$ cat src/rtl/hour_cnt_pkg.sv
// Shared types, constants and BCD helpers for the hour counter.
// Optional 12-hour display outputs in the top are enabled by defining HOURCNT_12H_EN.
package hour_cnt_pkg;

    typedef enum logic [1:0] {
        RS_IDLE,
        RS_DELAY,
        RS_REPEAT
    } rep_state_t;

    localparam logic [1:0] HOUR_TENS_TOP = 2'd2;
    localparam logic [3:0] HOUR_ONES_TOP = 4'd3;
    localparam logic [3:0] BCD_MAX       = 4'd9;

    typedef struct packed {
        logic [1:0] tens;
        logic [3:0] ones;
    } bcd_hour_t;

    typedef struct packed {
        logic       pm;
        logic       tens;
        logic [3:0] ones;
    } hour12_t;

    function automatic logic hour_valid(input bcd_hour_t h);
        return ((h.tens < HOUR_TENS_TOP) && (h.ones <= BCD_MAX)) ||
               ((h.tens == HOUR_TENS_TOP) && (h.ones <= HOUR_ONES_TOP));
    endfunction

    // Any encoding outside 00-23 falls back to 00 on the next advance.
    function automatic bcd_hour_t next_hour(input bcd_hour_t h);
        bcd_hour_t n;
        n = '0;
        if (!hour_valid(h) ||
            ((h.tens == HOUR_TENS_TOP) && (h.ones == HOUR_ONES_TOP))) begin
            n = '0;
        end else if (h.ones == BCD_MAX) begin
            n.tens = h.tens + 2'd1;
            n.ones = 4'd0;
        end else begin
            n.tens = h.tens;
            n.ones = h.ones + 4'd1;
        end
        return n;
    endfunction

    function automatic hour12_t to_12h(input bcd_hour_t h);
        hour12_t r;
        r = '0;
        case (h.tens)
            2'd0: begin
                if (h.ones == 4'd0) begin
                    r.tens = 1'b1;
                    r.ones = 4'd2;
                end else begin
                    r.ones = h.ones;
                end
            end
            2'd1: begin
                if (h.ones <= 4'd1) begin
                    r.tens = 1'b1;
                    r.ones = h.ones;
                end else if (h.ones == 4'd2) begin
                    r.pm   = 1'b1;
                    r.tens = 1'b1;
                    r.ones = 4'd2;
                end else begin
                    r.pm   = 1'b1;
                    r.ones = h.ones - 4'd2;
                end
            end
            default: begin
                r.pm = 1'b1;
                if (h.ones <= 4'd1) begin
                    r.ones = h.ones + 4'd8;
                end else begin
                    r.tens = 1'b1;
                    r.ones = h.ones - 4'd2;
                end
            end
        endcase
        return r;
    endfunction

endpackage

$ cat src/rtl/key_repeat.sv
// Button edge-detect plus hold-to-auto-repeat: one PULSE on press, then
// periodic pulses while held. Shared by the hour and minute set paths.
module key_repeat
    import hour_cnt_pkg::*;
#(
    parameter int REPEAT_DELAY  = 50_000_000,
    parameter int REPEAT_PERIOD = 10_000_000,
    parameter int TMR_W         = 26
) (
    input  logic CLK,
    input  logic RST,
    input  logic BTN,
    output logic PULSE
);

    localparam logic [TMR_W-1:0] DELAY_LAST  = TMR_W'(REPEAT_DELAY - 1);
    localparam logic [TMR_W-1:0] PERIOD_LAST = TMR_W'(REPEAT_PERIOD - 1);
    localparam logic [TMR_W-1:0] TMR_ONE     = TMR_W'(1);

    rep_state_t       state;
    logic [TMR_W-1:0] timer;
    logic             btn_q;
    logic             rise;

    assign rise = BTN & ~btn_q;

    // btn_q resets high so a button held through reset must be re-pressed.
    // NOTE: registered state uses non-blocking assignments so every flop samples pre-edge values.
    always_ff @(posedge CLK) begin
        if (RST) begin
            state <= RS_IDLE;
            timer <= '0;
            btn_q <= 1'b1;
            PULSE <= 1'b0;
        end else begin
            btn_q <= BTN;
            PULSE <= 1'b0;
            case (state)
                RS_IDLE: begin
                    timer <= '0;
                    if (rise) begin
                        PULSE <= 1'b1;
                        state <= RS_DELAY;
                    end
                end
                RS_DELAY: begin
                    if (!BTN) begin
                        state <= RS_IDLE;
                        timer <= '0;
                    end else if (timer == DELAY_LAST) begin
                        PULSE <= 1'b1;
                        timer <= '0;
                        state <= RS_REPEAT;
                    end else begin
                        timer <= timer + TMR_ONE;
                    end
                end
                RS_REPEAT: begin
                    if (!BTN) begin
                        state <= RS_IDLE;
                        timer <= '0;
                    end else if (timer == PERIOD_LAST) begin
                        PULSE <= 1'b1;
                        timer <= '0;
                    end else begin
                        timer <= timer + TMR_ONE;
                    end
                end
                default: begin
                    state <= RS_IDLE;
                    timer <= '0;
                end
            endcase
        end
    end

endmodule

$ cat src/rtl/hour_cnt.sv
// BCD 00-23 hour counter advanced by the minute carry or the set button.
// Define HOURCNT_12H_EN to add combinational 12-hour outputs PM/DH/DL.
module hour_cnt
    import hour_cnt_pkg::*;
#(
    parameter int REPEAT_DELAY  = 50_000_000,
    parameter int REPEAT_PERIOD = 10_000_000,
    parameter int TMR_W         = 26
) (
    input  logic       CLK,
    input  logic       RST,
    input  logic       EN,
    input  logic       INC_BTN,
    output logic [1:0] QH,
    output logic [3:0] QL,
    output logic       CA,
    output logic       INC_PULSE
`ifdef HOURCNT_12H_EN
    ,
    output logic       PM,
    output logic       DH,
    output logic [3:0] DL
`endif
);

    bcd_hour_t hour_q;
    bcd_hour_t hour_d;
    logic      adv;

    key_repeat #(
        .REPEAT_DELAY (REPEAT_DELAY),
        .REPEAT_PERIOD(REPEAT_PERIOD),
        .TMR_W        (TMR_W)
    ) u_key_repeat (
        .CLK  (CLK),
        .RST  (RST),
        .BTN  (INC_BTN),
        .PULSE(INC_PULSE)
    );

    // A minute carry and a set pulse in the same cycle advance only once.
    assign adv = EN | INC_PULSE;

    // NOTE: default assignment first keeps this combinational block latch-free.
    always_comb begin
        hour_d = hour_q;
        if (adv) begin
            hour_d = next_hour(hour_q);
        end
    end

    always_ff @(posedge CLK) begin
        if (RST) begin
            hour_q <= '0;
        end else begin
            hour_q <= hour_d;
        end
    end

    assign QH = hour_q.tens;
    assign QL = hour_q.ones;

    // Day carry follows the minute carry only; setting past 23 never carries.
    assign CA = EN && (hour_q.tens == HOUR_TENS_TOP) && (hour_q.ones == HOUR_ONES_TOP);

`ifdef HOURCNT_12H_EN
    hour12_t h12;

    assign h12 = to_12h(hour_q);
    assign PM  = h12.pm;
    assign DH  = h12.tens;
    assign DL  = h12.ones;
`endif

endmodule

$ cat config.mk
export PLATFORM = ihp-sg13g2
export DESIGN_NAME = hour_cnt
export DESIGN_NICKNAME = d
export VERILOG_FILES = /design/src/rtl/hour_cnt_pkg.sv /design/src/rtl/key_repeat.sv /design/src/rtl/hour_cnt.sv
export SDC_FILE = /design/constraint.sdc
export NUM_CORES = 1
export LEC_CHECK = 0
export BUFFER_PORTS_ARGS = -buffer_cell sg13g2_buf_2
export CAP_MARGIN = 15
export CORE_MARGIN = 25
export CORE_UTILIZATION = 55
export CTS_CLUSTER_SIZE = 7
export DETAILED_ROUTE_END_ITERATION = 12
export HOLD_SLACK_MARGIN = 0.08
export PLACE_DENSITY = 0.76
export SYNTH_ARGS = -nofsm -noshare
export SYNTH_HDL_FRONTEND = slang
export SYNTH_SLANG_ARGS = --single-unit
$ cat constraint.sdc
create_clock -name CLK -period 2.2 [get_ports CLK]
set_clock_uncertainty 0.2 [all_clocks]
set_input_delay 0.22 -clock CLK [delete_from_list [all_inputs] [get_ports CLK]]
set_output_delay 0.22 -clock CLK [all_outputs]
set_load 0.02 [all_outputs]
---- Word level (Yosys, flattened, before mapping) ----
Cells that the tools add are included.
word-level totals
  register bits ........................... 36
  latch bits .............................. 0
  RAM bits ................................ 0
  memory bits (read-only) ................. 0
  input bits .............................. 4
  output and inout port bits .............. 8
  word-level logic and storage cells ...... 55
  memories kept ........................... 0
operators by class
  add/subtract/negate cells ............... 3
  $mul .................................... 0
  div/mod/pow operators ................... 0
  magnitude comparators ................... 3
  equality and inequality tests ........... 10
  shift-type cells ........................ 0
  multiplexer cells ....................... 18
  bitwise logic cells ..................... 3
  reductions and logical operators ........ 12
operators by type and width
  cell                                                                               number
  26-bit 2-to-1 mux                                                                  4
  26-bit case mux with 2 select lines                                                1
  26-bit by 1-bit adder with 26-bit output (second input constant)                   1
  26-bit by 24-bit == test with 1-bit output (second input constant)                 1
  26-bit == test (second input constant)                                             1
  6-bit 2-to-1 mux                                                                   2
  2-bit 2-to-1 mux                                                                   4
  2-bit case mux with 3 select lines                                                 1
  1-bit logical AND                                                                  5
  1-bit 2-to-1 mux                                                                   5
  4-bit by 1-bit adder with 4-bit output (second input constant)                     1
  2-bit == test (second input constant)                                              2
  4-bit by 2-bit == test with 1-bit output (second input constant)                   1
  4-bit == test (second input constant)                                              1
  4-bit by 2-bit less-or-equal comparator with 1-bit output (second input constant)  1
  4-bit less-or-equal comparator (second input constant)                             1
  3-bit by 2-bit != test with 1-bit output (second input constant)                   1
  1-bit case mux with 3 select lines                                                 1
  3-bit AND reduction                                                                1
  2-bit by 1-bit adder with 2-bit output (second input constant)                     1
  2-bit by 1-bit == test with 1-bit output (second input constant)                   1
  2-bit logical NOT                                                                  1
  1-bit logical OR                                                                   2
  2-bit less-than comparator (second input constant)                                 1
  8 further kinds                                                                    8

---- Depth between registers and ports, before layout ----
Gate-level depths: netlist of the first run.
  depth in word-level cells ............... 7
  mapped depth ............................ 6
  mapped depth without buffers ............ 5

---- Modules after synthesis ----
From an unflattened synthesis of the first run, not the netlist that was laid out.
unflattened totals
  cell total of the unflattened synthesis .. 231
  area total of the unflattened synthesis .. 3,686.8 sq um
by module, submodules not included
  module      times used  cells each  area each (sq um)  seq. area each (sq um)
  key_repeat  1           169         2,852.2            1,469.7
  hour_cnt    1           62          834.6              293.9

---- Worst setup path before layout of the first run ----
OpenSTA, ideal clock, no wires.
  path type ............................... reg2reg
  start point ............................. register u_key_repeat.timer[0]
  end point ............................... register u_key_repeat.timer[12]
  setup time .............................. 127 ps
  data arrival time ....................... 1,107 ps
  required time ........................... 1,873 ps
  setup slack ............................. 766 ps
  cell stages (with the launch flop) ...... 6
  path buffers ............................ 0
  clock period less this slack ............ 1,434 ps
  path through ............................ dfrbpq_1 > and4_2 > and4_2 > nand4_1 > a22oi_1 > nor2_1
on the way
  word-level cells in the longest chain between the ends .. 4
  elaborated cells on any way between the ends .. 8
  classes of those cells .................. add/sub (1); eq/ne (2); mux (5)
RTL lines
  element                                                           line                                source
  start: declaration                                                key_repeat.sv:21                    logic [TMR_W-1:0] timer;
  start signal: assignment                                          key_repeat.sv:55                    timer <= timer + TMR_ONE;
  start signal: assignment                                          key_repeat.sv:66                    timer <= timer + TMR_ONE;
  26-bit by 1-bit adder with 26-bit output (tied with other cells)  key_repeat.sv:55, key_repeat.sv:66
  26-bit 2-to-1 mux (on tied branches)                              key_repeat.sv:62, key_repeat.sv:50
  26-bit 2-to-1 mux (on tied branches)                              key_repeat.sv:59, key_repeat.sv:47
  26-bit case mux with 2 select lines (*)                           key_repeat.sv:38                    case (state)
Every way passes the cells marked *; elsewhere a longest branch is shown, timed or not.
A chain may end at the register's enable or synchronous reset.

---- Final worst setup path of the first run ----
  start point ............................. register u_key_repeat.timer[0]
  end point ............................... register u_key_repeat.timer[25]
The elaborated chain is that of the path after synthesis.

==> results of run 1 <==
[worst min-delay path by stage]
stage | start | endpoint | slack (ns) | depth (start not counted)
6_report | EN | QH[1]$_SDFFE_PP0P_ | 0.10 | 3
5_1_grt | EN | QH[1]$_SDFFE_PP0P_ | 0.1 | 3
4_1_cts | EN | QH[1]$_SDFFE_PP0P_ | 0.09 | 3
3_5_place_dp | u_key_repeat.state[1]$_SDFFE_PP0P_ | u_key_repeat.state[0]$_SDFFE_PP0P_ | 0.1 | 1
3_3_place_gp | u_key_repeat.state[1]$_SDFFE_PP0P_ | u_key_repeat.state[0]$_SDFFE_PP0P_ | 0.09 | 1
2_1_floorplan | u_key_repeat.state[1]$_SDFFE_PP0P_ | u_key_repeat.state[0]$_SDFFE_PP0P_ | 0.07 | 1
[cell families after synthesis]
logic type | synth area share
and+or+nand+nor | 0.298
DFF | 0.513
xor gates and xnor gates | 0.106
AOI/OAI and AO/OA | 0.0628
buffers and inverters | 0.0180
other | 0.00211
[state kept, by name, summed over array words and instances (netlist names)]
| register | count |
|---|---|
| u_key_repeat.PULSE | 1 |
| u_key_repeat.state | 2 |
| u_key_repeat.btn_q | 1 |
| u_key_repeat.timer | 26 |
| QL | 4 |
| QH | 2 |
[metal layers]
metal | vias to the layer above | global-route usage
Metal3 | 41 | 0.0797
Metal4 | 0 | 0
Metal5 | - | 0
Metal1 | 827 | -
Metal2 | 700 | 0.122
[stage by stage]
step	cells	setup WS, ns	instance area [um2]
global placement	249	0.560	3790
CTS	264	0.500	3970
detailed placement	249	0.517	3790
floorplan	238	0.766	3690
global route	264	0.351	3970
finish	264	0.497	3970
[layout make-up]
cell class,instances,area (um2)
clock buffer,9,131
clock inverter,4,21.8
fill,297,1940
inverter,6,32.7
multi-input combinational,156,1600
sequential,36,1760
tie,36,261
timing repair buffer,17,161
[cells in the mapped netlist, drive strengths merged]
| master | instances |
|---|---|
| a221oi | 1 |
| xnor2 | 9 |
| nand3 | 6 |
| tiehi | 1 |
| o21ai | 7 |
| and3 | 2 |
| a21oi | 9 |
| and2 | 6 |
| xor2 | 16 |
| nand4 | 17 |
| or2 | 5 |
| nor4 | 8 |
| a22oi | 4 |
| dfrbpq | 36 |
| and4 | 4 |
| nor3 | 8 |
| nand2b | 3 |
| inv | 6 |
| or3 | 1 |
| or4 | 2 |
| nor2 | 33 |
| buf | 4 |
| nand2 | 12 |
| a21o | 1 |
| nor2b | 2 |
[power groups by stage]
| stage | combinational (mW) | clock, mW | sequential [mW] |
|---|---|---|---|
| 2_1_floorplan | 0.0183 | 0 | 0.903 |
| 6_report | 0.0320 | 0.300 | 0.892 |
| 5_1_grt | 0.0369 | 0.335 | 0.891 |
| 4_1_cts | 0.0310 | 0.312 | 0.891 |
| 3_3_place_gp | 0.0286 | 0 | 0.902 |
| 3_5_place_dp | 0.0287 | 0 | 0.902 |
[worst max-delay path: cells and delay by family (launching register included)]
kind               cells  cell delay, ns
DFF                    1            0.24
AOI/OAI and AO/OA      1            0.32
and+or+nand+nor        4            0.83
==> impl_metrics.toml, run 1 <==
[clock_network]
path_clk_slew_ns = 0.04
cts_resized = 0
cts_buffers = 9
clock_latency_ns = 0.22
ctsHoldBuffers = 2
cts_root_buf = "buf_4"
cts_buffer_depth = 2
cts_tree = "done"
post-cts-setup-buffers = 0
cts.sinks = 36
htreeDepth = 3

[min_path]
hold_class = "in2reg"

[finish]
layout-drive-gt1-share = 0.0947
diodes = 0
final_cell_mix = "dfrbpq_1, tiehi, nor2_1"
syn2layout_area_growth_pct = 15.7
finalNetCount = 266
utilization = 0.672

[sta]
setup_viol = 0
report.final.slew_viol_count = 0
period_needed_ns = 1.70
drv_fanout = 0
rsz0062_at_grt = "no"
fin_tns_setup_ns = 0
clock.fmax_ghz = 0.587
finalHoldWorstSlack_ns = 0.103
max-slew-margin-rel = 0.850
worst_pin_slew_ns = 0.375
hold_viol_final = 0
fin_crit_sh = 0.774

[critical_path]
startpoint = "u_key_repeat.timer[0]$_SDFF_PP0_"
cp_common_cell = "and4_2"
crit_fanout = 6
slowest_delay_ns = 0.32
r2r-end = "u_key_repeat.timer[25]$_SDFF_PP0_"
worstPathArrival_ns = 1.60
criticalPathCategory = "reg2reg"
r2r_cells = 5
end_kind = "flop"
reg2reg_from = "u_key_repeat.timer[0]$_SDFF_PP0_"
crit_chain = "and4_2 -> and4_2 -> nand4_1 -> a21oi_1 -> nor2_1"
endpoint = "u_key_repeat.timer[25]$_SDFF_PP0_"
required_ns = 2.09
ff2ff_setup_slack_ns = 0.50
crit_slowest_cell = "a21oi_1"
critPathLaunchType = "flop"

[die]
die_area_um2 = 16600
num_rows = 20
tap_cells = 0
ios = 12
die_x_um = 129
start_util = 0.581
die_y_um = 129
core_um2 = 5910

[synth]
syn_area_um2 = 3430
yosysTopAreaCell = "dfrbpq_1"
ys_types = 28
synth_area_per_cell_um2 = 16.9
synth-seq-cells = 36
synthCells = 203
synth.area.top_cells = "dfrbpq_1, nor2_1, xor2_1"
synth-seq-area-share = 0.513
synth.top_cell.area_share = 0.513
yosys_warnings = 1

[power_and_ir_drop]
cell_internal_pwr_mw = 1.05
clkPwrFrac = 0.245
ir_worst_vdd_uv = 1470
switching_share = 0.140
total_power_mw = 1.22
p_leak_nw = 136
p_per_area_nw_per_um2 = 308
pwr-share-seq = 0.729
combinationalPowerShare = 0.026
p_switching_mw = 0.171

[drt]
routed.top_layer = "Metal4"
drc = 0
vias = 1568
dr_wl_metal3_um = 2560
dr.pass1.iters = 4
drt.antenna.violating_nets = 0
metal4_wirelength_um = 186
drtIter0Drc = 64
wl_metal2_um = 2590
routedWlPerCell_um = 20.2
vias_per_cell = 5.94
routed_wl_um = 5340

[global_route]
antenna_found_initial = 0
gr-total-overflow = 0
grt_usage = 0.0492
grt_pass1_wl_um = 8970
grt_max_degree = 9
grt_pass1_vias = 1604

[place]
io_buffers = 11
dp_hpwl_um = 4030
routabilityCongestion = 0.460

[status]
status = "finished, final reports clean"

[run]
maxCapViolations = 0
No activity file was read; power rests on OpenSTA's default activity.
==> run 2: changes to the inputs <==
==> constraint.sdc (replaced) <==
create_clock -name CLK -period 1.66 [get_ports CLK]
set_clock_uncertainty 0.2 [all_clocks]
set_input_delay 0.166 -clock CLK [delete_from_list [all_inputs] [get_ports CLK]]
set_output_delay 0.166 -clock CLK [all_outputs]
set_load 0.02 [all_outputs]
==> run 2 against run 1 <==
Compared with the run above: routed wire length is 1.5% higher; clock-buffer cell count stayed put; critical path type unchanged; sequential power is 32% higher; final area is 2.5% higher; first-iteration DRC count is 28% lower.
==> impl_metrics.toml, run 2 (same netlist as run 1, synthesis figures left out) <==
[status]
status = "finished, final reports clean"

[critical_path]
crit_chain = "and4_2 -> and4_2 -> buf_1 -> nand4_1 -> a22oi_1 -> buf_1 -> nor2_1"
crit_slowest_cell = "dfrbpq_1"
criticalPathCategory = "reg2reg"
critPathLaunchType = "flop"
required_ns = 1.56
crit_fanout = 6
path_buf_inv = 2
worstPathArrival_ns = 1.45
cp_top_family = "simple AND/OR/NAND/NOR gates"
end_kind = "flop"
slowest_delay_ns = 0.23

[drt]
routed_wl_um = 5420
vias_per_cell = 5.75
dr.pass1.iters = 4
drc = 0
drt.antenna.violating_nets = 0
routedWlPerCell_um = 19.9
vias = 1569
drtIter0Drc = 46

[sta]
worst_pin_slew_ns = 0.326
finalHoldWorstSlack_ns = 0.110
drv_fanout = 0
hold_viol_final = 0
clock.fmax_ghz = 0.646
period_needed_ns = 1.55
report.final.slew_viol_count = 0
rsz0062_at_grt = "no"
fin_tns_setup_ns = 0
max-slew-margin-rel = 0.870
setup_viol = 0
fin_crit_sh = 0.933

[place]
io_buffers = 11
dp_hpwl_um = 4060
routabilityCongestion = 0.464

[global_route]
antenna_found_initial = 0
grt_usage = 0.0499
gr-total-overflow = 0
grt_pass1_wl_um = 9070
grt_max_degree = 9
grt_pass1_vias = 1610

[clock_network]
cts_root_buf = "buf_4"
htreeDepth = 3
cts_buffer_depth = 2
cts.sinks = 36
cts_tree = "done"
cts_buffers = 9
path_clk_slew_ns = 0.04
clock_latency_ns = 0.22

[die]
die_x_um = 129
tap_cells = 0
core_um2 = 5910
num_rows = 20
die_y_um = 129
ios = 12
start_util = 0.581
die_area_um2 = 16600

[finish]
largest_register_ffs = 26
syn2layout_area_growth_pct = 18.6
regArea_um2 = 1760
diodes = 0
final_cell_mix = "dfrbpq_1, tiehi, nor2_1"
regMostFlops = "u_key_repeat.timer"
finalNetCount = 275
layout-drive-gt1-share = 0.0989
fill_cells = 292
multi_input_area_um2 = 1610

[power_and_ir_drop]
total_power_mw = 1.63
pwr-share-seq = 0.724
clkPwrFrac = 0.248
combinationalPowerShare = 0.029
switching_share = 0.143
ir_worst_vdd_uv = 3510
p_per_area_nw_per_um2 = 400
cell_internal_pwr_mw = 1.40
p_leak_nw = 131
p_switching_mw = 0.233

[min_path]
hold_class = "reg2reg"

[run]
maxCapViolations = 0
-- run 2: changes by cell type in the layout (fill, tap and decap cells not counted), sizes merged --
cell         change
buf              +6
dlygate4sd3      +3
-- run 2: metrics by stage --
stage | utilization | cells | worst slack, ns | instance area, um2
floorplan | - | 238 | 0.226 | 3690
global placement | 0.647 | 254 | 0.159 | 3820
detailed placement | 0.647 | 254 | 0.135 | 3820
CTS | 0.686 | 272 | 0.121 | 4060
global route | 0.689 | 273 | 0.00784 | 4070
finish | 0.689 | 273 | 0.112 | 4070
-- run 2: area by class of cell --
class	instances	area share
clock inverters	4	0.00535
flip-flops and latches	36	0.433
tie cells	36	0.0641
multi-input cells	156	0.395
inverters	6	0.00802
clock buffers	9	0.0321
repair buffers	26	0.0628
-- run 2: power groups by stage --
stage	combinational, mW	sequential [mW]	clock, mW
6_report	0.0465	1.18	0.404
5_1_grt	0.0529	1.18	0.456
4_1_cts	0.0454	1.18	0.414
3_5_place_dp	0.0392	1.19	0
3_3_place_gp	0.0389	1.19	0
2_1_floorplan	0.0242	1.20	0
-- run 2: per-layer routing --
| metal | wire [um] | global-route usage | part of all wire | up-vias |
|---|---|---|---|---|
| Metal1 | - | - | - | 849 |
| Metal2 | 2790 | 0.119 | 0.51 | 687 |
| Metal3 | 2510 | 0.0830 | 0.46 | 33 |
| Metal4 | 120 | 0.00200 | 0.022 | 0 |
| Metal5 | 0 | 0 | 0 | - |
-- run 2: repair_timing --
| item | CTS | global route |
|---|---|---|
| setup buffers | 0 | 1 |
| gates resized for setup | 0 | 1 |
| hold endpoints to repair | 8 | 0 |
| hold buffers | 5 | 0 |
| endpoints found under the setup margin | 0 | 2 |
-- run 2: worst paths after layout --
| check | from | endpoint | slack, ns | depth (start not counted) |
|---|---|---|---|---|
| min reg2reg | u_key_repeat.state[1]$_SDFFE_PP0P_ | u_key_repeat.state[0]$_SDFFE_PP0P_ | 0.11 | 1 |
| max reg2reg | u_key_repeat.timer[0]$_SDFF_PP0_ | u_key_repeat.timer[20]$_SDFF_PP0_ | 0.11 | 7 |
| min | u_key_repeat.state[1]$_SDFFE_PP0P_ | u_key_repeat.state[0]$_SDFFE_PP0P_ | 0.11 | 1 |
| max | u_key_repeat.timer[0]$_SDFF_PP0_ | u_key_repeat.timer[20]$_SDFF_PP0_ | 0.11 | 7 |
-- run 2: worst reg2reg max path: stages (launching register included) --
cell,delay [ns]
dfrbpq_1,0.23
and4_2,0.22
and4_2,0.21
buf_1,0.12
nand4_1,0.11
a22oi_1,0.10
buf_1,0.17
nor2_1,0.06
==> run 3: changes to the inputs <==
--- a/config.mk
+++ b/config.mk
@@ -13,6 +13,7 @@
 export DETAILED_ROUTE_END_ITERATION = 12
 export HOLD_SLACK_MARGIN = 0.08
 export PLACE_DENSITY = 0.76
+export REMOVE_ABC_BUFFERS = 1
 export SYNTH_ARGS = -nofsm -noshare
 export SYNTH_HDL_FRONTEND = slang
 export SYNTH_SLANG_ARGS = --single-unit
==> run 3 against run 2 <==
Compared with the run above: worst setup slack worse by 0.0016 ns; combinational power about the same; routed wire length down 2.4%; register-to-register slack about the same; total power about the same; clock-buffer cell count unchanged; final area up 0.80%; sequential share of layout area down 0.34 points; sequential power about the same; hold slack worse by 0.0083 ns; global-route usage down 0.17 points; critical path type unchanged; largest cell class unchanged.
==> impl_metrics.toml, run 3 (same netlist as run 1, synthesis figures left out) <==
[sta]
report.final.slew_viol_count = 0
hold_viol_final = 0
worst_pin_slew_ns = 0.380
drv_fanout = 0
fin_crit_sh = 0.934
clock.fmax_ghz = 0.645
worst_slack_ns = 0.110
max-slew-margin-rel = 0.848
period_needed_ns = 1.55
setup_viol = 0

[finish]
multi_input_area_um2 = 1600
regMostFlops = "u_key_repeat.timer"
fill_cells = 295
largest_register_ffs = 26
utilization = 0.694
finalNetCount = 280
regArea_um2 = 1760
diodes = 0
final_cell_mix = "dfrbpq_1, tiehi, nor2_1"
syn2layout_area_growth_pct = 19.5
layout-drive-gt1-share = 0.104

[clock_network]
htreeDepth = 3
clock_latency_ns = 0.22
cts_root_buf = "buf_4"
cts_tree = "done"
cts.sinks = 36
cts_buffer_depth = 2
path_clk_slew_ns = 0.04
cts_buffers = 9

[power_and_ir_drop]
p_switching_mw = 0.232
p_per_area_nw_per_um2 = 397
p_leak_nw = 127
switching_share = 0.142
combinationalPowerShare = 0.028
cell_internal_pwr_mw = 1.40
ir_worst_vdd_uv = 4150
clkPwrFrac = 0.247
pwr-share-seq = 0.724

[run]
maxCapViolations = 0

[min_path]
hold_class = "reg2reg"

[drt]
vias = 1568
dr.pass1.iters = 4
drt.antenna.violating_nets = 0
routedWlPerCell_um = 19.0
routed_wl_um = 5290
drtIter0Drc = 83
drc = 0
vias_per_cell = 5.64

[global_route]
gr-total-overflow = 0
grt_usage = 0.0482
grt_pass1_vias = 1589
antenna_found_initial = 0
grt_pass1_wl_um = 8930
grt_max_degree = 9

[place]
routabilityCongestion = 0.480
place_ws_ns = 0.0593
dp_hpwl_um = 3930
io_buffers = 11

[die]
die_area_um2 = 16600
num_rows = 20
start_util = 0.581
die_x_um = 129
core_um2 = 5910
ios = 12
die_y_um = 129
tap_cells = 0

[critical_path]
worstPathArrival_ns = 1.44
crit_fanout = 6
critPathLaunchType = "flop"
ff2ff_setup_slack_ns = 0.11
criticalPathCategory = "reg2reg"
end_kind = "flop"
required_ns = 1.55

[status]
status = "finished, final reports clean"
-- run 3: cell types whose count changed in the layout (fill, tap and decap cells not counted) --
cell	previous run	this run
buf_1	9	12
buf_2	12	14
a21oi_1	8	9
a21oi_2	1	0
buf_4	9	10
dlygate4sd3_1	5	4
-- run 3: area by class of cell --
class	instances	area share
timing repair buffer	31	0.0716
clock inverter	4	0.00530
tie	36	0.0636
inverter	6	0.00795
clock buffer	9	0.0318
sequential	36	0.430
multi-input combinational	156	0.390
-- run 3: worst max-delay path, stage by stage, from the launching register on --
cell and delay [ns]:
dfrbpq_1 0.24, and4_2 0.23, and4_2 0.24, nand4_1 0.10, buf_2 0.11, buf_1 0.09, or2_2 0.13, a21oi_1 0.07
-- run 3: timing repair --
item | in CTS | in global routing
gates resized for setup | 0 | 1
setup buffers | 0 | 6
hold endpoints to repair | 12 | 0
hold buffers | 4 | 0
endpoints found under the setup margin | 0 | 15
-- run 3: final timing paths --
path | end | depth (start not counted) | from
worst min-delay path | u_key_repeat.state[0]$_SDFFE_PP0P_ | 1 | u_key_repeat.state[1]$_SDFFE_PP0P_
worst min register to register | u_key_repeat.state[0]$_SDFFE_PP0P_ | 1 | u_key_repeat.state[1]$_SDFFE_PP0P_
worst max register to register | u_key_repeat.PULSE$_SDFF_PP0_ | 7 | u_key_repeat.timer[0]$_SDFF_PP0_
worst max-delay path | u_key_repeat.PULSE$_SDFF_PP0_ | 7 | u_key_repeat.timer[0]$_SDFF_PP0_
-- run 3: stage by stage --
step           cells  area (um2)  power [mW]  hold slack [ns]  TNS [ns]
6_report         278        4110        1.63            0.102         0
5_1_grt          278        4110        1.68            0.131   -0.0317
4_1_cts          272        4050        1.64            0.111         0
3_5_place_dp     255        3830        1.23            0.101         0
3_3_place_gp     255        3830        1.23           0.0855         0
2_1_floorplan    234        3660        1.22           0.0187         0
-- run 3: metal layers --
metal | track usage | wire (um) | share of wire | vias up
Metal2 | 0.124 | 2830 | 0.54 | 679
Metal4 | 0 | 143 | 0.027 | 2
Metal1 | - | - | - | 854
Metal3 | 0.0749 | 2310 | 0.44 | 33
Metal5 | 0 | 3 | 0.00057 | -
-- run 3: power groups by stage --
stage | combinational, mW | clock, mW | sequential [mW]
2_1_floorplan | 0.0218 | 0 | 1.20
3_3_place_gp | 0.0378 | 0 | 1.20
3_5_place_dp | 0.0378 | 0 | 1.20
4_1_cts | 0.0442 | 0.418 | 1.18
5_1_grt | 0.0534 | 0.447 | 1.18
6_report | 0.0462 | 0.404 | 1.18
